This design was run with a modified .lib file in place of the original IHP SG13G2 PDK's. Gate delays, capacitances and power were changed (see the excerpt below), so these are not the results of the original IHP SG13G2. The PDK's .lef, .gds and wire RC files are unchanged.

**src/rtl/csr_trap_unit_if.sv**
```systemverilog
`default_nettype none
// ---------------------------------------------------------------------------
// csr_trap_unit_if : execute-stage, counter-event and fetch-redirect bundle
// Rev 1.0
// ---------------------------------------------------------------------------
interface csr_trap_unit_if #(
    parameter int NUM_HPM = 4
);
    logic               retire;
    logic [NUM_HPM-1:0] hpm_event;
    logic               csr_valid;
    logic [1:0]         csr_op;
    logic               csr_imm;
    logic [11:0]        csr_addr;
    logic [31:0]        rs1_data;
    logic [4:0]         uimm;
    logic               rd_nonzero;
    logic               exc_valid;
    logic [3:0]         exc_cause;
    logic [31:0]        exc_tval;
    logic [31:0]        pc_in;
    logic               mret;
    logic               irq_ext;
    logic               irq_timer;
    logic [31:0]        csr_rdata;
    logic               redirect_valid;
    logic [31:0]        redirect_pc;
    logic               trap_taken;

    modport slave (
        input  retire, hpm_event, csr_valid, csr_op, csr_imm, csr_addr, rs1_data,
               uimm, rd_nonzero, exc_valid, exc_cause, exc_tval, pc_in, mret,
               irq_ext, irq_timer,
        output csr_rdata, redirect_valid, redirect_pc, trap_taken
    );

    modport master (
        output retire, hpm_event, csr_valid, csr_op, csr_imm, csr_addr, rs1_data,
               uimm, rd_nonzero, exc_valid, exc_cause, exc_tval, pc_in, mret,
               irq_ext, irq_timer,
        input  csr_rdata, redirect_valid, redirect_pc, trap_taken
    );
endinterface
`default_nettype wire

```
**src/rtl/csr_trap_unit.sv**
```systemverilog
`default_nettype none
// ---------------------------------------------------------------------------
// csr_trap_unit : machine-mode CSR file, counters and trap/MRET controller
// Rev 1.0
// ---------------------------------------------------------------------------
module csr_trap_unit #(
    parameter int          CNT_WIDTH   = 64,
    parameter int          NUM_HPM     = 4,
    parameter bit          VECTORED_EN = 1'b1,
    parameter logic [31:0] MTVEC_RESET = 32'h0000_0100
) (
    input wire             clk,
    input wire             resetb,
    csr_trap_unit_if.slave bus
);
    localparam int NCNT = NUM_HPM + 2;

    typedef enum logic [1:0] {
        ST_RUN  = 2'd0,
        ST_TRAP = 2'd1,
        ST_RET  = 2'd2
    } state_t;

    state_t               state_q, state_d;
    logic                 mstatus_mie_q, mstatus_mpie_q;
    logic [1:0]           mie_q;
    logic [31:0]          mtvec_q, mscratch_q, mepc_q, mcause_q, mtval_q;
    logic [31:0]          csr_rdata_q, redirect_pc_q;
    logic [CNT_WIDTH-1:0] cnt_q [NCNT];

    logic [NCNT-1:0] cnt_inc, cnt_hit, cnt_wr_lo, cnt_wr_hi;
    logic            cnt_addr, known, illegal, wr_req, csr_act, irq_pend;
    logic            run, take_exc, take_ill, take_irq, take_mret, csr_do, csr_we, trap, vec;
    logic [31:0]     rdata, operand, wdata, trap_pc;
    logic [3:0]      trap_cause;

    // Counter slot 0 = mcycle, 1 = minstret, 2+k = mhpmcounter(3+k).
    assign cnt_inc = {bus.hpm_event, bus.retire, 1'b1};

    always_comb begin
        cnt_addr = (bus.csr_addr[6:5] == 2'b00) &&
                   (((bus.csr_addr[11:8] == 4'hB) && (bus.csr_addr[4:0] != 5'd1)) ||
                    ((bus.csr_addr[11:8] == 4'hC) &&
                     ((bus.csr_addr[4:0] == 5'd0) || (bus.csr_addr[4:0] == 5'd2))));
        known = cnt_addr ||
                ((bus.csr_addr[11:5] == 7'b0011_001) && (bus.csr_addr[4:0] >= 5'd3));
        rdata = 32'h0;
        case (bus.csr_addr)
            12'h300: begin
                known = 1'b1;
                rdata = {19'b0, 2'b11, 3'b0, mstatus_mpie_q, 3'b0, mstatus_mie_q, 3'b0};
            end
            12'h301: begin known = 1'b1; rdata = 32'h4000_0100; end
            12'h304: begin known = 1'b1; rdata = {20'b0, mie_q[1], 3'b0, mie_q[0], 7'b0}; end
            12'h305: begin known = 1'b1; rdata = mtvec_q; end
            12'h340: begin known = 1'b1; rdata = mscratch_q; end
            12'h341: begin known = 1'b1; rdata = mepc_q; end
            12'h342: begin known = 1'b1; rdata = mcause_q; end
            12'h343: begin known = 1'b1; rdata = mtval_q; end
            12'h344: begin
                known = 1'b1;
                rdata = {20'b0, bus.irq_ext, 3'b0, bus.irq_timer, 7'b0};
            end
            12'hF11, 12'hF12, 12'hF13, 12'hF14: known = 1'b1;
            default: ;
        endcase
        for (int i = 0; i < NCNT; i++) begin
            cnt_hit[i] = cnt_addr && (bus.csr_addr[4:0] == 5'((i == 0) ? 0 : i + 1));
            if (cnt_hit[i]) begin
                rdata = bus.csr_addr[7] ? 32'(cnt_q[i][CNT_WIDTH-1:32]) : cnt_q[i][31:0];
            end
        end

        operand = bus.csr_imm ? {27'b0, bus.uimm} : bus.rs1_data;
        case (bus.csr_op)
            2'b01:   wdata = operand;
            2'b10:   wdata = rdata | operand;
            2'b11:   wdata = rdata & ~operand;
            default: wdata = rdata;
        endcase
        // Set/clear with a zero source field is a pure read and never writes.
        wr_req  = (bus.csr_op == 2'b01) || (bus.uimm != 5'd0);
        csr_act = bus.csr_valid && (bus.csr_op != 2'b00);
        illegal = csr_act && (!known || (wr_req && (bus.csr_addr[11:10] == 2'b11)));
    end

    always_comb begin
        run       = (state_q == ST_RUN);
        irq_pend  = mstatus_mie_q && ((mie_q[1] && bus.irq_ext) || (mie_q[0] && bus.irq_timer));
        take_exc  = run && bus.exc_valid;
        take_ill  = run && !bus.exc_valid && illegal;
        take_irq  = run && !bus.exc_valid && !illegal && irq_pend;
        take_mret = run && !bus.exc_valid && !illegal && !irq_pend && bus.mret;
        csr_do    = run && csr_act && !bus.exc_valid && !illegal && !irq_pend && !bus.mret;
        csr_we    = csr_do && wr_req;
        trap      = take_exc || take_ill || take_irq;
        if (take_exc)                   trap_cause = bus.exc_cause;
        else if (take_ill)              trap_cause = 4'd2;
        else if (mie_q[1] && bus.irq_ext) trap_cause = 4'd11;
        else                            trap_cause = 4'd7;
        vec     = take_irq && VECTORED_EN && (mtvec_q[1:0] == 2'b01);
        trap_pc = {mtvec_q[31:2], 2'b00} + (vec ? {26'b0, trap_cause, 2'b00} : 32'h0);

        state_d = state_q;
        case (state_q)
            ST_RUN: begin
                if (trap)           state_d = ST_TRAP;
                else if (take_mret) state_d = ST_RET;
            end
            ST_TRAP, ST_RET: state_d = ST_RUN;
            default:         state_d = ST_RUN;
        endcase

        bus.redirect_valid = (state_q != ST_RUN);
        bus.trap_taken     = (state_q == ST_TRAP);
        bus.redirect_pc    = redirect_pc_q;
        bus.csr_rdata      = csr_rdata_q;
    end

    always_comb begin
        for (int i = 0; i < NCNT; i++) begin
            cnt_wr_lo[i] = csr_we && cnt_hit[i] && !bus.csr_addr[7];
            cnt_wr_hi[i] = csr_we && cnt_hit[i] && bus.csr_addr[7];
        end
    end

    always_ff @(posedge clk or negedge resetb) begin
        if (!resetb) begin
            state_q <= ST_RUN;
        end else begin
            state_q <= state_d;
        end
    end

    always_ff @(posedge clk or negedge resetb) begin
        if (!resetb) begin
            for (int i = 0; i < NCNT; i++) cnt_q[i] <= '0;
        end else begin
            for (int i = 0; i < NCNT; i++) begin
                if (cnt_wr_lo[i])      cnt_q[i][31:0]           <= wdata;
                else if (cnt_wr_hi[i]) cnt_q[i][CNT_WIDTH-1:32] <= wdata[CNT_WIDTH-33:0];
                else                   cnt_q[i]                 <= cnt_q[i] + CNT_WIDTH'(cnt_inc[i]);
            end
        end
    end

    always_ff @(posedge clk or negedge resetb) begin
        if (!resetb) begin
            mstatus_mie_q  <= 1'b0;
            mstatus_mpie_q <= 1'b0;
            mie_q          <= 2'b00;
            mtvec_q        <= MTVEC_RESET;
            mscratch_q     <= 32'h0;
            mepc_q         <= 32'h0;
            mcause_q       <= 32'h0;
            mtval_q        <= 32'h0;
            csr_rdata_q    <= 32'h0;
            redirect_pc_q  <= 32'h0;
        end else if (trap) begin
            mepc_q         <= {bus.pc_in[31:2], 2'b00};
            mcause_q       <= {take_irq, 27'b0, trap_cause};
            mtval_q        <= take_exc ? bus.exc_tval : 32'h0;
            mstatus_mpie_q <= mstatus_mie_q;
            mstatus_mie_q  <= 1'b0;
            redirect_pc_q  <= trap_pc;
        end else if (take_mret) begin
            mstatus_mie_q  <= mstatus_mpie_q;
            mstatus_mpie_q <= 1'b1;
            redirect_pc_q  <= mepc_q;
        end else if (csr_do) begin
            if (bus.rd_nonzero || (bus.csr_op == 2'b01)) csr_rdata_q <= rdata;
            if (csr_we) begin
                case (bus.csr_addr)
                    12'h300: begin
                        mstatus_mie_q  <= wdata[3];
                        mstatus_mpie_q <= wdata[7];
                    end
                    12'h304: mie_q      <= {wdata[11], wdata[7]};
                    12'h305: mtvec_q    <= {wdata[31:2], 1'b0, VECTORED_EN & wdata[0]};
                    12'h340: mscratch_q <= wdata;
                    12'h341: mepc_q     <= {wdata[31:2], 2'b00};
                    12'h342: mcause_q   <= wdata;
                    12'h343: mtval_q    <= wdata;
                    default: ;
                endcase
            end
        end
    end
endmodule
`default_nettype wire

```
**src/flat_wrapper.sv**
```systemverilog
// flat-port wrapper written by rule: the top's interface ports become plain ports
module csr_trap_unit_flat 
#(
    parameter int          CNT_WIDTH   = 64,
    parameter int          NUM_HPM     = 4,
    parameter bit          VECTORED_EN = 1'b1,
    parameter logic [31:0] MTVEC_RESET = 32'h0000_0100
)
  (clk, resetb, bus_retire, bus_hpm_event, bus_csr_valid, bus_csr_op, bus_csr_imm, bus_csr_addr, bus_rs1_data, bus_uimm, bus_rd_nonzero, bus_exc_valid, bus_exc_cause, bus_exc_tval, bus_pc_in, bus_mret, bus_irq_ext, bus_irq_timer, bus_csr_rdata, bus_redirect_valid, bus_redirect_pc, bus_trap_taken);
  csr_trap_unit_if #(.NUM_HPM(NUM_HPM)) bus_i ();
  input wire clk;
  input wire resetb;
  input wire logic [$bits(bus_i.retire)-1:0] bus_retire;
  input wire logic [$bits(bus_i.hpm_event)-1:0] bus_hpm_event;
  input wire logic [$bits(bus_i.csr_valid)-1:0] bus_csr_valid;
  input wire logic [$bits(bus_i.csr_op)-1:0] bus_csr_op;
  input wire logic [$bits(bus_i.csr_imm)-1:0] bus_csr_imm;
  input wire logic [$bits(bus_i.csr_addr)-1:0] bus_csr_addr;
  input wire logic [$bits(bus_i.rs1_data)-1:0] bus_rs1_data;
  input wire logic [$bits(bus_i.uimm)-1:0] bus_uimm;
  input wire logic [$bits(bus_i.rd_nonzero)-1:0] bus_rd_nonzero;
  input wire logic [$bits(bus_i.exc_valid)-1:0] bus_exc_valid;
  input wire logic [$bits(bus_i.exc_cause)-1:0] bus_exc_cause;
  input wire logic [$bits(bus_i.exc_tval)-1:0] bus_exc_tval;
  input wire logic [$bits(bus_i.pc_in)-1:0] bus_pc_in;
  input wire logic [$bits(bus_i.mret)-1:0] bus_mret;
  input wire logic [$bits(bus_i.irq_ext)-1:0] bus_irq_ext;
  input wire logic [$bits(bus_i.irq_timer)-1:0] bus_irq_timer;
  output wire logic [$bits(bus_i.csr_rdata)-1:0] bus_csr_rdata;
  output wire logic [$bits(bus_i.redirect_valid)-1:0] bus_redirect_valid;
  output wire logic [$bits(bus_i.redirect_pc)-1:0] bus_redirect_pc;
  output wire logic [$bits(bus_i.trap_taken)-1:0] bus_trap_taken;
  assign bus_i.retire = bus_retire;
  assign bus_i.hpm_event = bus_hpm_event;
  assign bus_i.csr_valid = bus_csr_valid;
  assign bus_i.csr_op = bus_csr_op;
  assign bus_i.csr_imm = bus_csr_imm;
  assign bus_i.csr_addr = bus_csr_addr;
  assign bus_i.rs1_data = bus_rs1_data;
  assign bus_i.uimm = bus_uimm;
  assign bus_i.rd_nonzero = bus_rd_nonzero;
  assign bus_i.exc_valid = bus_exc_valid;
  assign bus_i.exc_cause = bus_exc_cause;
  assign bus_i.exc_tval = bus_exc_tval;
  assign bus_i.pc_in = bus_pc_in;
  assign bus_i.mret = bus_mret;
  assign bus_i.irq_ext = bus_irq_ext;
  assign bus_i.irq_timer = bus_irq_timer;
  assign bus_csr_rdata = bus_i.csr_rdata;
  assign bus_redirect_valid = bus_i.redirect_valid;
  assign bus_redirect_pc = bus_i.redirect_pc;
  assign bus_trap_taken = bus_i.trap_taken;
  csr_trap_unit #(.CNT_WIDTH(CNT_WIDTH), .NUM_HPM(NUM_HPM), .VECTORED_EN(VECTORED_EN), .MTVEC_RESET(MTVEC_RESET)) u_core (.clk(clk), .resetb(resetb), .bus(bus_i));
endmodule
```
**config.mk**
```make
export PLATFORM = ihp-sg13g2
export DESIGN_NAME = csr_trap_unit_flat
export DESIGN_NICKNAME = d
export VERILOG_FILES = /design/src/rtl/csr_trap_unit_if.sv /design/src/rtl/csr_trap_unit.sv /design/src/flat_wrapper.sv
export SDC_FILE = /design/constraint.sdc
export NUM_CORES = 2
export LEC_CHECK = 0
export BUFFER_PORTS_ARGS = -buffer_cell sg13g2_buf_2
export CAP_MARGIN = 10
export CELL_PAD_IN_SITES_DETAIL_PLACEMENT = 0
export CELL_PAD_IN_SITES_GLOBAL_PLACEMENT = 2
export CORE_AREA = 20 20 474 432
export CTS_CLUSTER_DIAMETER = 200
export DETAILED_ROUTE_END_ITERATION = 16
export DIE_AREA = 0 0 494 452
export LIB_FILES = /design/modified/sg13g2_stdcell_typ_1p20V_25C.lib
export PLACE_DENSITY_LB_ADDON = 0.12
export SYNTH_ARGS = -nofsm -noshare
export SYNTH_HDL_FRONTEND = slang
export SYNTH_SLANG_ARGS = --single-unit
export TNS_END_PERCENT = 30
```
**constraint.sdc**
```tcl
create_clock -name clk -period 2.3 [get_ports clk]
set_clock_uncertainty 0.1 [all_clocks]
set_input_delay 0.345 -clock clk [delete_from_list [all_inputs] [get_ports clk]]
set_output_delay 0.345 -clock clk [all_outputs]
set_load 0.02 [all_outputs]
```
**ihp-sg13g2_excerpts/config.mk**
```make
# From ihp-sg13g2/config.mk (excerpt)
# A value set with ?= is a default, which the design's own settings replace.
export DONT_USE_CELLS += \
sg13g2_lgcp_1 \
sg13g2_sighold \
sg13g2_slgcp_1 \
sg13g2_dfrbp_2
export IO_PLACER_V ?= Metal2
export IO_PLACER_H ?= Metal3
export CORE_MARGIN ?= 17.5
export PLACE_DENSITY ?= 0.65
export MIN_ROUTING_LAYER    ?= Metal2
export MAX_ROUTING_LAYER    ?= Metal5
```
**ihp-sg13g2_excerpts/tech.lef**
```lef
# From ihp-sg13g2/lef/sg13g2_tech.lef (excerpt)
LAYER Metal2
  TYPE ROUTING ;
  DIRECTION VERTICAL ;
  PITCH 0.48 ;
  WIDTH 0.20 ;
END Metal2
LAYER Metal3
  TYPE ROUTING ;
  DIRECTION HORIZONTAL ;
  PITCH 0.42 ;
  WIDTH 0.20 ;
END Metal3
LAYER Metal4
  TYPE ROUTING ;
  DIRECTION VERTICAL ;
  PITCH 0.48 ;
  WIDTH 0.20 ;
END Metal4
LAYER Metal5
  TYPE ROUTING ;
  DIRECTION HORIZONTAL ;
  PITCH 0.42 ;
  WIDTH 0.20 ;
END Metal5
# From ihp-sg13g2/lef/sg13g2_stdcell.lef (excerpt)
SITE CoreSite
  CLASS CORE ;
  SIZE 0.48 BY 3.78 ;
END CoreSite
```
**ihp-sg13g2_excerpts/setRC.tcl**
```tcl
# From ihp-sg13g2/setRC.tcl (excerpt)
# kohm/um and pF/um, for estimates until the routed wires are extracted.
set_layer_rc -layer Metal2 -resistance 2.53519E-03 -capacitance 1.69121E-04
set_layer_rc -layer Metal3 -resistance 1.54329E-03 -capacitance 1.82832E-04
set_layer_rc -layer Metal4 -resistance 6.31424E-04 -capacitance 1.66454E-04
set_layer_rc -layer Metal5 -resistance 6.84051E-04 -capacitance 8.57431E-05
set_wire_rc -signal -resistance 2.07259E-03 -capacitance 1.73072E-04
set_wire_rc -clock -resistance 2.48603E-03 -capacitance 1.44812E-04
```
**ihp-sg13g2_excerpts/modified/cells.lib**
```liberty
/* modified .lib: these are not the original PDK's values */
/* Excerpt of the modified library that the flow read. It holds, for a selection of cell families,
   the type with the most instances after synthesis. Some cells of the worst setup path after layout
   are included. Some of that path's arcs have their delay table, with only the index points near
   the path's slews and loads. The other tables are samples, cut to their first index points. Other
   cells, attributes and tables are omitted. */
/* /design/modified/sg13g2_stdcell_typ_1p20V_25C.lib (modified) */
library (sg13g2_stdcell_typ_1p20V_25C) {
  delay_model : table_lookup;
  capacitive_load_unit (1,pf);
  leakage_power_unit : "1pW";
  time_unit : "1ns";
  voltage_unit : "1V";
  nom_voltage : 1.2;
  power_lut_template (POWER_7x7ds1) {
    variable_1 : input_transition_time;
    variable_2 : total_output_net_capacitance;
  }
  lu_table_template (TIMING_DELAY_7x7ds1) {
    variable_1 : input_net_transition;
    variable_2 : total_output_net_capacitance;
  }
  power_lut_template (passive_POWER_7x1ds1) {
    variable_1 : input_transition_time;
  }
  cell (sg13g2_a21oi_1) {
    area : 9.072;
    cell_leakage_power : 65.2519;
    pin (Y) {
      direction : "output";
      function : "!((A1*A2)+B1)";
      timing () {
        related_pin : "A1";
        timing_sense : negative_unate;
        timing_type : combinational;
        cell_rise (TIMING_DELAY_7x7ds1) {
          index_1 ("0.0186, 0.0966");
          index_2 ("0.001, 0.0234, 0.039");
          values ( \
            "0.0445647, 0.169768, 0.255299", \
            "0.0690154, 0.200604, 0.286538" \
          );
        }
      }
    }
    pin (A1) {
      direction : "input";
      capacitance : 0.00385782;
      rise_capacitance : 0.00382198;
      fall_capacitance : 0.00389366;
    }
    pin (A2) {
      direction : "input";
      capacitance : 0.00390335;
      rise_capacitance : 0.00396265;
      fall_capacitance : 0.00384404;
    }
    pin (B1) {
      direction : "input";
      capacitance : 0.00368421;
      rise_capacitance : 0.00377446;
      fall_capacitance : 0.00359397;
    }
  }
  cell (sg13g2_and2_1) {
    area : 9.072;
    cell_leakage_power : 93.5748;
    pin (X) {
      direction : "output";
      function : "(A*B)";
      timing () {
        related_pin : "A";
        timing_sense : positive_unate;
        timing_type : combinational;
        cell_fall (TIMING_DELAY_7x7ds1) {
          index_1 ("0.0186, 0.0966");
          index_2 ("0.001, 0.0234, 0.039");
          values ( \
            "0.0546891, 0.108929, 0.142805", \
            "0.0872394, 0.142832, 0.176845" \
          );
        }
      }
    }
    pin (A) {
      direction : "input";
      capacitance : 0.00261884;
      rise_capacitance : 0.0026207;
      fall_capacitance : 0.00261696;
    }
    pin (B) {
      direction : "input";
      capacitance : 0.0026122;
      rise_capacitance : 0.00266718;
      fall_capacitance : 0.00255722;
    }
  }
  cell (sg13g2_buf_1) {
    area : 7.2576;
    cell_leakage_power : 70.6029;
    pin (X) {
      direction : "output";
      function : "A";
      timing () {
        related_pin : "A";
        timing_sense : positive_unate;
        timing_type : combinational;
        cell_rise (TIMING_DELAY_7x7ds1) {
          index_1 ("0.174, 0.3294");
          index_2 ("0.001, 0.0234");
          values ( \
            "0.0975607, 0.160532", \
            "0.124934, 0.190542" \
          );
        }
      }
      internal_power () {
        related_pin : "A";
        rise_power (POWER_7x7ds1) {
          index_1 ("0.0186, 0.0966");
          index_2 ("0.001, 0.0234");
          values ( \
            "0.00868592, 0.00930912", \
            "0.00827344, 0.00878425" \
          );
        }
      }
    }
    pin (A) {
      direction : "input";
      capacitance : 0.00190125;
      rise_capacitance : 0.00192589;
      fall_capacitance : 0.0018766;
    }
  }
  cell (sg13g2_buf_2) {
    area : 9.072;
    pin (X) {
      direction : "output";
      function : "A";
      timing () {
        related_pin : "A";
        timing_sense : positive_unate;
        timing_type : combinational;
        cell_rise (TIMING_DELAY_7x7ds1) {
          index_1 ("0.0186, 0.0966, 0.174, 0.3294");
          index_2 ("0.001, 0.0468, 0.078, 0.1296");
          values ( \
            "0.0527042, 0.11863, 0.159769, 0.227403", \
            "0.0878979, 0.15484, 0.195934, 0.263521", \
            "0.110669, 0.179003, 0.22016, 0.287831", \
            "0.143624, 0.215934, 0.256421, 0.323697" \
          );
        }
      }
    }
    pin (A) {
      direction : "input";
      capacitance : 0.00220018;
      rise_capacitance : 0.00223692;
      fall_capacitance : 0.00216344;
    }
  }
  cell (sg13g2_dfrbpq_1) {
    area : 48.9888;
    cell_leakage_power : 500.306;
    pin (Q) {
      direction : "output";
      function : "IQ";
      timing () {
        related_pin : "CLK";
        timing_sense : non_unate;
        timing_type : rising_edge;
        cell_rise (TIMING_DELAY_7x7ds1) {
          index_1 ("0.0186, 0.0966");
          index_2 ("0.001, 0.0234");
          values ( \
            "0.0984766, 0.13958", \
            "0.122146, 0.163612" \
          );
        }
      }
    }
    pin (CLK) {
      direction : "input";
      capacitance : 0.00282507;
      rise_capacitance : 0.00302874;
      fall_capacitance : 0.00258746;
      internal_power () {
        rise_power (passive_POWER_7x1ds1) {
          index_1 ("0.0186, 0.0966");
          values ( \
            "0.0164597, 0.0158841" \
          );
        }
      }
    }
    pin (D) {
      direction : "input";
      capacitance : 0.00144801;
      rise_capacitance : 0.00143772;
      fall_capacitance : 0.00145831;
    }
    pin (RESET_B) {
      direction : "input";
      capacitance : 0.00518839;
      rise_capacitance : 0.00519852;
      fall_capacitance : 0.00517995;
    }
    ff (IQ,IQN) {
      clear : "RESET_B'";
      clocked_on : "CLK";
      next_state : "D";
    }
  }
  cell (sg13g2_inv_1) {
    area : 5.4432;
    cell_leakage_power : 36.5419;
    pin (Y) {
      direction : "output";
      function : "!(A)";
      timing () {
        related_pin : "A";
        timing_sense : negative_unate;
        timing_type : combinational;
        cell_rise (TIMING_DELAY_7x7ds1) {
          index_1 ("0.0186, 0.0966");
          index_2 ("0.001, 0.0234");
          values ( \
            "0.0127501, 0.0526361", \
            "0.0246967, 0.078975" \
          );
        }
      }
    }
    pin (A) {
      direction : "input";
      capacitance : 0.00246601;
      rise_capacitance : 0.00251051;
      fall_capacitance : 0.00242151;
    }
  }
  cell (sg13g2_mux2_1) {
    area : 18.144;
    cell_leakage_power : 197.071;
    pin (X) {
      direction : "output";
      function : "(!S*A0)+(S*A1)";
      timing () {
        related_pin : "A0";
        timing_sense : positive_unate;
        timing_type : combinational;
        cell_rise (TIMING_DELAY_7x7ds1) {
          index_1 ("0.0186, 0.0966, 0.174");
          index_2 ("0.001, 0.0234");
          values ( \
            "0.074652, 0.141382", \
            "0.108209, 0.175254", \
            "0.131045, 0.198933" \
          );
        }
      }
    }
    pin (A0) {
      direction : "input";
      capacitance : 0.00266933;
      rise_capacitance : 0.00271009;
      fall_capacitance : 0.00262856;
    }
    pin (A1) {
      direction : "input";
      capacitance : 0.00276923;
      rise_capacitance : 0.00280982;
      fall_capacitance : 0.00272863;
    }
    pin (S) {
      direction : "input";
      capacitance : 0.0048483;
      rise_capacitance : 0.00489273;
      fall_capacitance : 0.00480387;
    }
  }
  cell (sg13g2_nand2_1) {
    area : 7.2576;
    cell_leakage_power : 72.3086;
    pin (Y) {
      direction : "output";
      function : "!(A*B)";
    }
    pin (A) {
      direction : "input";
      capacitance : 0.00349198;
      rise_capacitance : 0.00354244;
      fall_capacitance : 0.00344151;
    }
    pin (B) {
      direction : "input";
      capacitance : 0.00360353;
      rise_capacitance : 0.0037462;
      fall_capacitance : 0.00346084;
    }
  }
  cell (sg13g2_nand4_1) {
    area : 10.8864;
    pin (Y) {
      direction : "output";
      function : "!(A*B*C*D)";
      timing () {
        related_pin : "D";
        timing_sense : negative_unate;
        timing_type : combinational;
        cell_fall (TIMING_DELAY_7x7ds1) {
          index_1 ("0.0186, 0.0966");
          index_2 ("0.001, 0.0234");
          values ( \
            "0.072172, 0.226974", \
            "0.0946508, 0.252287" \
          );
        }
      }
    }
    pin (A) {
      direction : "input";
      capacitance : 0.00347395;
      rise_capacitance : 0.00351199;
      fall_capacitance : 0.00343589;
    }
    pin (B) {
      direction : "input";
      capacitance : 0.00364251;
      rise_capacitance : 0.00375945;
      fall_capacitance : 0.00352556;
    }
    pin (C) {
      direction : "input";
      capacitance : 0.00366517;
      rise_capacitance : 0.00379749;
      fall_capacitance : 0.00353286;
    }
    pin (D) {
      direction : "input";
      capacitance : 0.0036292;
      rise_capacitance : 0.00377674;
      fall_capacitance : 0.00348168;
    }
  }
  cell (sg13g2_nor2_1) {
    area : 7.2576;
    cell_leakage_power : 57.2172;
    pin (Y) {
      direction : "output";
      function : "!(A+B)";
    }
    pin (A) {
      direction : "input";
      capacitance : 0.00383126;
      rise_capacitance : 0.00379535;
      fall_capacitance : 0.00386717;
    }
    pin (B) {
      direction : "input";
      capacitance : 0.00367802;
      rise_capacitance : 0.00377089;
      fall_capacitance : 0.00358513;
    }
  }
  cell (sg13g2_nor2b_1) {
    area : 9.072;
    pin (Y) {
      direction : "output";
      function : "!(A+!B_N)";
      timing () {
        related_pin : "A";
        timing_sense : negative_unate;
        timing_type : combinational;
        cell_rise (TIMING_DELAY_7x7ds1) {
          index_1 ("0.0186, 0.0966, 0.174");
          index_2 ("0.001, 0.0234");
          values ( \
            "0.0335559, 0.159684", \
            "0.0553414, 0.193192", \
            "0.0670855, 0.224962" \
          );
        }
      }
    }
    pin (A) {
      direction : "input";
      capacitance : 0.00368358;
      rise_capacitance : 0.0037767;
      fall_capacitance : 0.00359047;
    }
    pin (B_N) {
      direction : "input";
      capacitance : 0.00285507;
      rise_capacitance : 0.00289312;
      fall_capacitance : 0.00281703;
    }
  }
  cell (sg13g2_o21ai_1) {
    area : 9.072;
    cell_leakage_power : 68.3856;
    pin (Y) {
      direction : "output";
      function : "!((A1+A2)*B1)";
      timing () {
        related_pin : "A1";
        timing_sense : negative_unate;
        timing_type : combinational;
        cell_rise (TIMING_DELAY_7x7ds1) {
          index_1 ("0.0186, 0.0966, 0.174");
          index_2 ("0.001, 0.0234, 0.039");
          values ( \
            "0.0668415, 0.223627, 0.330984", \
            "0.0953483, 0.256032, 0.363672", \
            "0.113884, 0.283765, 0.391799" \
          );
        }
      }
      internal_power () {
        related_pin : "B1";
        rise_power (POWER_7x7ds1) {
          index_1 ("0.0186, 0.0966");
          index_2 ("0.001, 0.0234");
          values ( \
            "0.00300348, 0.00391429", \
            "0.00273149, 0.00349569" \
          );
        }
      }
    }
    pin (A1) {
      direction : "input";
      capacitance : 0.00418072;
      rise_capacitance : 0.00429558;
      fall_capacitance : 0.00406586;
    }
    pin (A2) {
      direction : "input";
      capacitance : 0.00414234;
      rise_capacitance : 0.00437415;
      fall_capacitance : 0.00391054;
    }
    pin (B1) {
      direction : "input";
      capacitance : 0.00397994;
      rise_capacitance : 0.00409153;
      fall_capacitance : 0.00386835;
    }
  }
  cell (sg13g2_or2_1) {
    area : 9.072;
    cell_leakage_power : 62.0433;
    pin (X) {
      direction : "output";
      function : "(A+B)";
    }
    pin (A) {
      direction : "input";
      capacitance : 0.00293781;
      rise_capacitance : 0.00292657;
      fall_capacitance : 0.00294905;
    }
    pin (B) {
      direction : "input";
      capacitance : 0.00273357;
      rise_capacitance : 0.00279526;
      fall_capacitance : 0.00267187;
    }
  }
  cell (sg13g2_or3_1) {
    area : 12.7008;
    pin (X) {
      direction : "output";
      function : "(A+B+C)";
      timing () {
        related_pin : "A";
        timing_sense : positive_unate;
        timing_type : combinational;
        cell_rise (TIMING_DELAY_7x7ds1) {
          index_1 ("0.0186, 0.0966, 0.174");
          index_2 ("0.001, 0.0234");
          values ( \
            "0.045835, 0.0938599", \
            "0.0748638, 0.123169", \
            "0.0945997, 0.14368" \
          );
        }
      }
    }
    pin (A) {
      direction : "input";
      capacitance : 0.00308713;
      rise_capacitance : 0.00309972;
      fall_capacitance : 0.00307456;
    }
    pin (B) {
      direction : "input";
      capacitance : 0.00300788;
      rise_capacitance : 0.00305161;
      fall_capacitance : 0.00296415;
    }
    pin (C) {
      direction : "input";
      capacitance : 0.00285967;
      rise_capacitance : 0.00297427;
      fall_capacitance : 0.00274507;
    }
  }
  cell (sg13g2_tielo) {
    area : 7.2576;
    cell_leakage_power : 54.3771;
    pin (L_LO) {
      direction : "output";
      function : "0";
    }
  }
  cell (sg13g2_xnor2_1) {
    area : 14.5152;
    cell_leakage_power : 194.767;
    pin (Y) {
      direction : "output";
      function : "!(A^B)";
      timing () {
        related_pin : "A";
        timing_sense : non_unate;
        timing_type : combinational;
        cell_rise (TIMING_DELAY_7x7ds1) {
          index_1 ("0.0186, 0.0966, 0.174");
          index_2 ("0.001, 0.0234");
          values ( \
            "0.0511323, 0.17523", \
            "0.0770215, 0.205468", \
            "0.0931044, 0.231585" \
          );
        }
      }
    }
    pin (A) {
      direction : "input";
      capacitance : 0.00460987;
      rise_capacitance : 0.00463708;
      fall_capacitance : 0.00458265;
    }
    pin (B) {
      direction : "input";
      capacitance : 0.00417241;
      rise_capacitance : 0.00418988;
      fall_capacitance : 0.00415495;
    }
  }
}
```
(results with the modified .lib)
# Yosys cells after proc, flatten, opt, wreduce, memory -nomap -nowiden
# Cells that the tools add are included.
[word_totals]
register_bits = 613
in_bits = 133
[classes]
addsub = 7
order_cmp = 1
n_eq_ne = 35
n_mux = 69
bitwise = 5
n_reduce_logical = 87
[ops]
columns = ["cell", "n"]
rows = [
  ["32-bit 2-to-1 mux", 49],
  ["64-bit by 1-bit adder with 64-bit output", 5],
  ["32-bit case mux with 9 select lines", 1],
  ["12-bit by 10-bit == test with 1-bit output (second input constant)", 9],
  ["32-bit case mux with 3 select lines", 1],
  ["64-bit by 1-bit adder with 64-bit output (second input constant)", 1],
  ["12-bit == test (second input constant)", 4],
  ["1-bit logical AND", 48],
  ["32-bit adder", 1],
  ["32-bit bitwise AND", 1],
  ["32-bit inverter", 1],
  ["32-bit OR", 1],
  ["4-bit AND reduction", 4],
  ["2-bit nonzero test", 8],
  ["5-bit by 3-bit == test with 1-bit output (second input constant)", 3],
  ["5-bit AND reduction", 3],
  ["13-bit OR reduction", 1],
  ["4-bit 2-to-1 mux", 3],
  ["2-bit by 1-bit inequality test with 1-bit output (second input constant)", 6],
  ["1-bit 2-to-1 mux", 11],
  ["5-bit by 2-bit == test with 1-bit output (second input constant)", 2],
  ["1-bit logical OR", 9],
  ["3-bit nonzero test", 3],
  ["4-bit == test (second input constant)", 2],
  ["other kinds (15)", 27],
]

# Depth between registers and ports, before layout
[logic_depth]
ltp_word = 19
mapped_depth = 19
depth_no_buf = 10

# Least setup slack after synthesis
# Ideal clock, no wire load.
[synth_timing]
path_kind = "input -> register"
startpoint = "input bus_csr_op[1]"
endpoint = "register u_core.cnt_q[54] in the netlist's numbering"
setup_ns = 0.073
t_arrival_ns = 1.887
setup_slack_ns = 0.240
stages = 18
path_buffers = 9
path_cell_list = "buf_4 -> nand2b_1 -> buf_4 -> nand3b_1 -> buf_2 -> and2_1 -> buf_2 -> or3_1 -> buf_4 -> a221oi_1 -> buf_4 -> buf_8 -> and2_1 -> buf_4 -> buf_4 -> o21ai_1 -> mux2_1 -> or2_1"
[synth_between]
elab_chain_len = 13
word_cells_on_any_way = 21
cone_classes = "eq/ne (3); mux (2); reduce/logical (16)"
[synth_rtl]
columns = ["item", "line_no", "text"]
rows = [
  ["start: declaration", "flat_wrapper.sv:16", "input wire logic [$bits(bus_i.csr_op)-1:0] bus_csr_op;"],
  ["2-bit by 1-bit == test with 1-bit output", "csr_trap_unit.sv:75, csr_trap_unit.sv:82", ""],
  ["1-bit logical OR", "csr_trap_unit.sv:82", "wr_req = (bus.csr_op == 2'b01) || (bus.uimm != 5'd0);"],
  ["1-bit logical AND", "csr_trap_unit.sv:84", "illegal = csr_act && (!known || (wr_req && (bus.csr_addr[11:10] == 2'b11)));"],
  ["1-bit logical OR", "csr_trap_unit.sv:84", ""],
  ["1-bit logical AND", "csr_trap_unit.sv:84", ""],
  ["1-bit zero test", "csr_trap_unit.sv:94", "csr_do = run && csr_act && !bus.exc_valid && !illegal && !irq_pend && !bus.mret;"],
  ["1-bit logical AND (3 in a row)", "csr_trap_unit.sv:94", ""],
  ["1-bit logical AND", "csr_trap_unit.sv:95", "csr_we = csr_do && wr_req;"],
  ["1-bit logical AND", "csr_trap_unit.sv:122, csr_trap_unit.sv:123", ""],
  ["1-bit logical AND", "csr_trap_unit.sv:123", "cnt_wr_hi[i] = csr_we && cnt_hit[i] && bus.csr_addr[7];"],
  ["32-bit 2-to-1 mux", "csr_trap_unit.sv:141", "else if (cnt_wr_hi[i]) cnt_q[i][CNT_WIDTH-1:32] <= wdata[CNT_WIDTH-33:0];"],
  ["end signal: indexed assignment", "csr_trap_unit.sv:140", "if (cnt_wr_lo[i]) cnt_q[i][31:0] <= wdata;"],
  ["end signal: indexed assignment", "csr_trap_unit.sv:141", ""],
  ["end signal: indexed assignment", "csr_trap_unit.sv:142", "else cnt_q[i] <= cnt_q[i] + CNT_WIDTH'(cnt_inc[i]);"],
  ["end: declaration", "csr_trap_unit.sv:29", "logic [CNT_WIDTH-1:0] cnt_q [NCNT];"],
]
# Parallel ways exist; a longest one is shown, timed or not.
# A chain may end at the register's enable or synchronous reset.

# Final worst setup path
[layout_timing]
startpoint = "input bus_csr_addr[0]"
endpoint = "register u_core.mtval_q[11]"
[layout_between]
elab_chain_len = 19
word_cells_on_any_way = 71
cone_classes = "order compare (1); eq/ne (20); mux (14); bitwise (2); reduce/logical (34)"
[layout_rtl]
columns = ["item", "line_no", "text"]
rows = [
  ["start: declaration", "flat_wrapper.sv:18", "input wire logic [$bits(bus_i.csr_addr)-1:0] bus_csr_addr;"],
  ["branches (longest 19 deep; another with 32-bit case mux with 9 select lines)", "n/a", ""],
  ["end signal: assignment", "csr_trap_unit.sv:162", "mtval_q <= take_exc ? bus.exc_tval : 32'h0;"],
  ["end signal: assignment", "csr_trap_unit.sv:183", "12'h343: mtval_q <= wdata;"],
  ["end: declaration", "csr_trap_unit.sv:27", "logic [31:0] mtvec_q, mscratch_q, mepc_q, mcause_q, mtval_q;"],
]
# Several ways; the timed one is not identified. The select of a mux whose other input is x is not followed.

# The excerpt's cells in the synthesized netlist
[synth_cells_by_type]
columns = ["cell", "n", "area_um2"]
rows = [
  ["dfrbpq_1", 609, 29834.2],
  ["o21ai_1", 585, 5307.1],
  ["buf_1", 505, 3665.1],
  ["nand2_1", 413, 2997.4],
  ["a21oi_1", 371, 3365.7],
  ["buf_2", 298, 2703.5],
  ["nor2_1", 250, 1814.4],
  ["and2_1", 215, 1950.5],
  ["mux2_1", 188, 3411.1],
  ["inv_1", 161, 876.4],
  ["nand4_1", 99, 1077.8],
  ["or2_1", 59, 535.2],
  ["nor2b_1", 54, 489.9],
  ["or3_1", 13, 165.1],
  ["xnor2_1", 5, 72.6],
  ["tielo", 1, 7.3],
  ["other types (21)", 1420, 17382.0],
  ["total", 5246, 75655.1],
]

# Slew, load and delay along the final worst setup path
# Loads are pin plus wire capacitance. Wire resistance can move a delay away from a plain table lookup.
[layout_path_start]
path_kind = "input -> register"
input_arrival_ns = 0.3450
[layout_path_arcs]
columns = ["cell", "pins", "edges", "wire_delay_in_ns", "input_transition_ns", "fanout", "output_load_pF", "arc_delay_ns"]
rows = [
  ["buf_2", "A to X", "rise to rise", 0.0000, 0.0001, 2, 0.0137, 0.0625],
  ["buf_2", "A to X", "rise to rise", 0.0002, 0.0354, 7, 0.0714, 0.1569],
  ["buf_2", "A to X", "rise to rise", 0.0040, 0.1428, 8, 0.0713, 0.1999],
  ["nor2_2", "A to Y", "rise to fall", 0.0005, 0.1422, 3, 0.0342, 0.1192],
  ["buf_1", "A to X", "fall to fall", 0.0004, 0.0818, 3, 0.0214, 0.1226],
  ["and2_1", "A to X", "fall to fall", 0.0004, 0.0706, 2, 0.0074, 0.0922],
  ["and2_1", "B to X", "fall to fall", 0.0000, 0.0328, 3, 0.0472, 0.1723],
  ["buf_1", "A to X", "fall to fall", 0.0002, 0.1464, 1, 0.0043, 0.1004],
  ["nor2b_1", "A to Y", "fall to rise", 0.0000, 0.0260, 1, 0.0040, 0.0524],
  ["buf_2", "A to X", "rise to rise", 0.0000, 0.0486, 1, 0.0187, 0.0917],
  ["nand4_1", "D to Y", "rise to fall", 0.0005, 0.0459, 3, 0.0147, 0.1749],
  ["nor4_1", "A to Y", "fall to rise", 0.0002, 0.1671, 1, 0.0042, 0.1854],
  ["or3_1", "A to X", "rise to rise", 0.0000, 0.1419, 2, 0.0064, 0.0982],
  ["buf_2", "A to X", "rise to rise", 0.0000, 0.0284, 8, 0.1260, 0.2185],
  ["buf_1", "A to X", "rise to rise", 0.0060, 0.2467, 3, 0.0147, 0.1495],
  ["or2_1", "A to X", "rise to rise", 0.0001, 0.0677, 1, 0.0046, 0.0642],
  ["nand3_1", "C to Y", "rise to fall", 0.0000, 0.0233, 1, 0.0021, 0.0568],
]
[layout_path_end]
t_arrival_ns = 2.4758
required_ns = 2.4298
setup_slack_ns = -0.0460

(results with the modified .lib)
==> summary.md <==
| Metric | Value |
|---|---|
| Critical path class | `in -> reg` |
| Antenna fix cells | `0` |
| Worst-path maximum fanout | `8` |
| Clock net sink count | `609` |
| Slew @ Worst Pin | `453 ps` |
| CTS tree | `done` |
| Post-route setup TNS | `-108 ps` |
| Clk pin slew, worst setup/hold paths | `20 ps` |
| Largest net degree at the start of global routing | `17` |
| Failing checks | `max-fanout violations, negative setup slack` |
| Critical Path RT | `2430 ps` |
| Final core utilization | `0.464` |
| Iter 0 DRT Violations | `3,427` |
| Largest family of logic cells by synthesized area | `simple AND/OR/NAND/NOR gates` |
| Tcrit/Tclk final | `1.02` |
| Nature of the critical path startpoint | `input port` |
| Worst slew margin | `0.819` |
| Mapped Avg Cell Area | `14.4 sq um` |
| Final Hold Viols | `0` |
| FF-to-FF setup slack | `170 ps` |
| Synth cell types | `37` |
| Simple-gate share of the synthesized area | `0.221` |
| IO Count | `199` |
| # H-tree levels | `4` |
| Min-Delay Path Depth | `2` |
| GR Overflow Total | `0` |
| Max-Cap Viols | `0` |
| Hold Startpoint | `u_core.bus.csr_rdata[17]` |
| Core area | `0.185 sq mm` |
| Fmax achieved | `426 MHz` |
| Power per cell area | `458 mW/mm^2` |
| Drt wl/cell | `45.7 microns` |
| Reg-to-reg endpoint | `u_core.cnt_q[114]` |
| P_leak | `5.98 uW` |
| Initial antenna violation count | `0` |
| Vias in the first global route | `42,900` |
| RePlAce Congestion | `0.618` |
| Nets | `6,257` |
| Total CTS buffers | `94` |
| Final Max Tran Viols | `0` |
| RR Startpoint | `u_core.mie_q[1]` |
| Vias post-DR | `43,500` |
| # port buffers | `194` |
| Die Wd | `494 microns` |
| Global-route wire length before repair | `382,000 microns` |
| Clock Tree Root | `buf_16` |
| Primary FF master, synth | `dfrbpq_1` |
| Post-Place Cells | `6,009` |
| Critical Path End Type | `flop` |
| Share of synthesized area spent on multiplexers | `0.0486` |
| CP startpoint | `bus_csr_addr[0]` |
| Worst r2r path cells | `13` |
| Die height | `452 microns` |
| Synthesized cell area | `0.0757 sq mm` |
| Global Route Usage Sum | `0.157` |
| RSZ-0062 raised after global routing | `true` |
| Xor/xnor cell area share of the yosys netlist | `0.00115` |
| Clk buf depth | `3` |
| DR DRC count | `0` |
| Most frequent cells in the layout | `buf_1 (898), buf_2 (803), dfrbpq_1 (609)` |
| Most common cell after layout, fill and taps aside | `buf_1` |
| # Taps | `0` |
| Compound-Gate Fraction of Synth Area | `0.207` |
| Fillcell total | `11,500` |
| Later-pin clock latency in the skew report | `320 ps` |
| Final min period | `2350 ps` |
| Vias/cell | `7.09` |
| HPWL Detailed | `232,000 microns` |
| Post-synthesis register bit count | `609` |
| Peak VDD IR | `0.0119 V` |
| Initial Util | `0.409` |
| First-pass iteration count of the detailed router | `5` |
| Hold Path End | `u_core.bus.csr_rdata[17]` |
| Seq/Total Area, Yosys | `0.394` |
| Max-fanout violation count | `1` |
| # rows | `108` |
| Detail Route Antenna Nets | `0` |
| Die area | `0.223 sq mm` |
| Smallest setup slack after layout | `-46.0 ps` |
| Worst min path class | `reg -> reg` |
| Post-Layout Cell Count | `6,127` |
| Syn Inst Count | `5,246` |
| # setup viols final | `9` |
| Share of cells above drive strength 1 | `0.166` |
| Arr. time, crit path | `2480 ps` |
| Status | `finished, violations left` |
| Overall power | `39,400 uW` |
| Yosys warnings | `1` |
| Drt total wl | `280,000 microns` |
| P&R area growth vs syn | `13.6%` |
[synthesized netlist by cell type, drive strengths merged (172+ instances only)]
library cell  number  share of area
buf              963           0.12
a22oi            191          0.027
nor3             172          0.021
dfrbpq           609           0.39
o21ai            585          0.070
nand3            182          0.022
mux2             188          0.045
and2             215          0.026
nor2             254          0.025
a21oi            385          0.047
nand2            414          0.040
a221oi           258          0.049
[state kept, by name, indices dropped and copies added (netlist names)]
signal	cells
u_core.mcause_q	32
u_core.mstatus_mie_q	1
u_core.state_q	2
u_core.mtvec_q	31
u_core.bus.redirect_pc	30
u_core.mie_q	2
u_core.mtval_q	32
u_core.mepc_q	30
u_core.mscratch_q	32
u_core.bus.csr_rdata	32
u_core.cnt_q	384
u_core.mstatus_mpie_q	1
[worst max-delay path: stages]
cell,delay (ps)
buf_2,60
buf_2,160
buf_2,200
nor2_2,120
buf_1,120
and2_1,90
and2_1,170
buf_1,100
nor2b_1,50
buf_2,90
nand4_1,170
nor4_1,190
or3_1,100
buf_2,220
buf_1,150
or2_1,60
nand3_1,60
[where the power goes]
part | switching, uW | total [uW] | internal (uW)
Sequential | 589 | 23200 | 22700
Combinational | 1900 | 3320 | 1420
Clock | 3460 | 12800 | 9360
Total | 5940 | 39400 | 33400
[layout make-up]
cell class / instances / area [sq um] / area share
multi-input combinational: 3512 / 36300 / 0.422
tie: 2 / 14.5 / 0.000169
timing repair buffer: 1744 / 14500 / 0.168
clock buffer: 98 / 4410 / 0.0514
inverter: 161 / 876 / 0.0102
clock inverter: 1 / 18.1 / 0.000211
sequential: 609 / 29800 / 0.347
[worst max-delay path by stage]
stage / to / slack (ps) / depth (start not counted)
detailed placement: u_core.cnt_q[245] / -650 / 17
global placement: u_core.cnt_q[245] / -640 / 17
finish: u_core.mtval_q[11] / -50 / 17
global route: u_core.cnt_q[114] / -50 / 16
floorplan: u_core.cnt_q[54] / 240 / 18
CTS: u_core.cnt_q[68] / -9 / 13
[logic make-up after synthesis]
logic type / after synthesis
simple gates: 1815
compound gates: 1496
buf+inv: 1124
flops: 609
mux: 195
xor+xnor: 6
other cells: 1
[metal layers]
layer / part of all wire / GRT usage / wire length, microns
Metal2: 0.43 / 0.327 / 120000
Metal3: 0.51 / 0.293 / 143000
Metal4: 0.053 / 0.00835 / 14800
Metal5: 0.0086 / 0.00395 / 2400
[repair_timing]
item / 4_1_cts / 5_1_grt
cloned: 0 / 0
setup buffers: 0 / 16
endpoints found under the setup margin: 56 / 404
pin swaps: 1 / 17
endpoints found under the hold margin: 3 / 1
resized for setup: 11 / 70
hold buffers: 3 / 1
[stage by stage]
step	setup WS, ps	hold WS [ps]	cell area [sq um]
after detailed placement	-649	87.4	80900
after global routing	-46.7	1.55	85900
after floorplan	240	84.7	75700
after CTS	-8.99	3.48	85400
final	-46.0	90.8	85900
after global placement	-638	82.9	80900
Power figures use the tool's default switching activity.
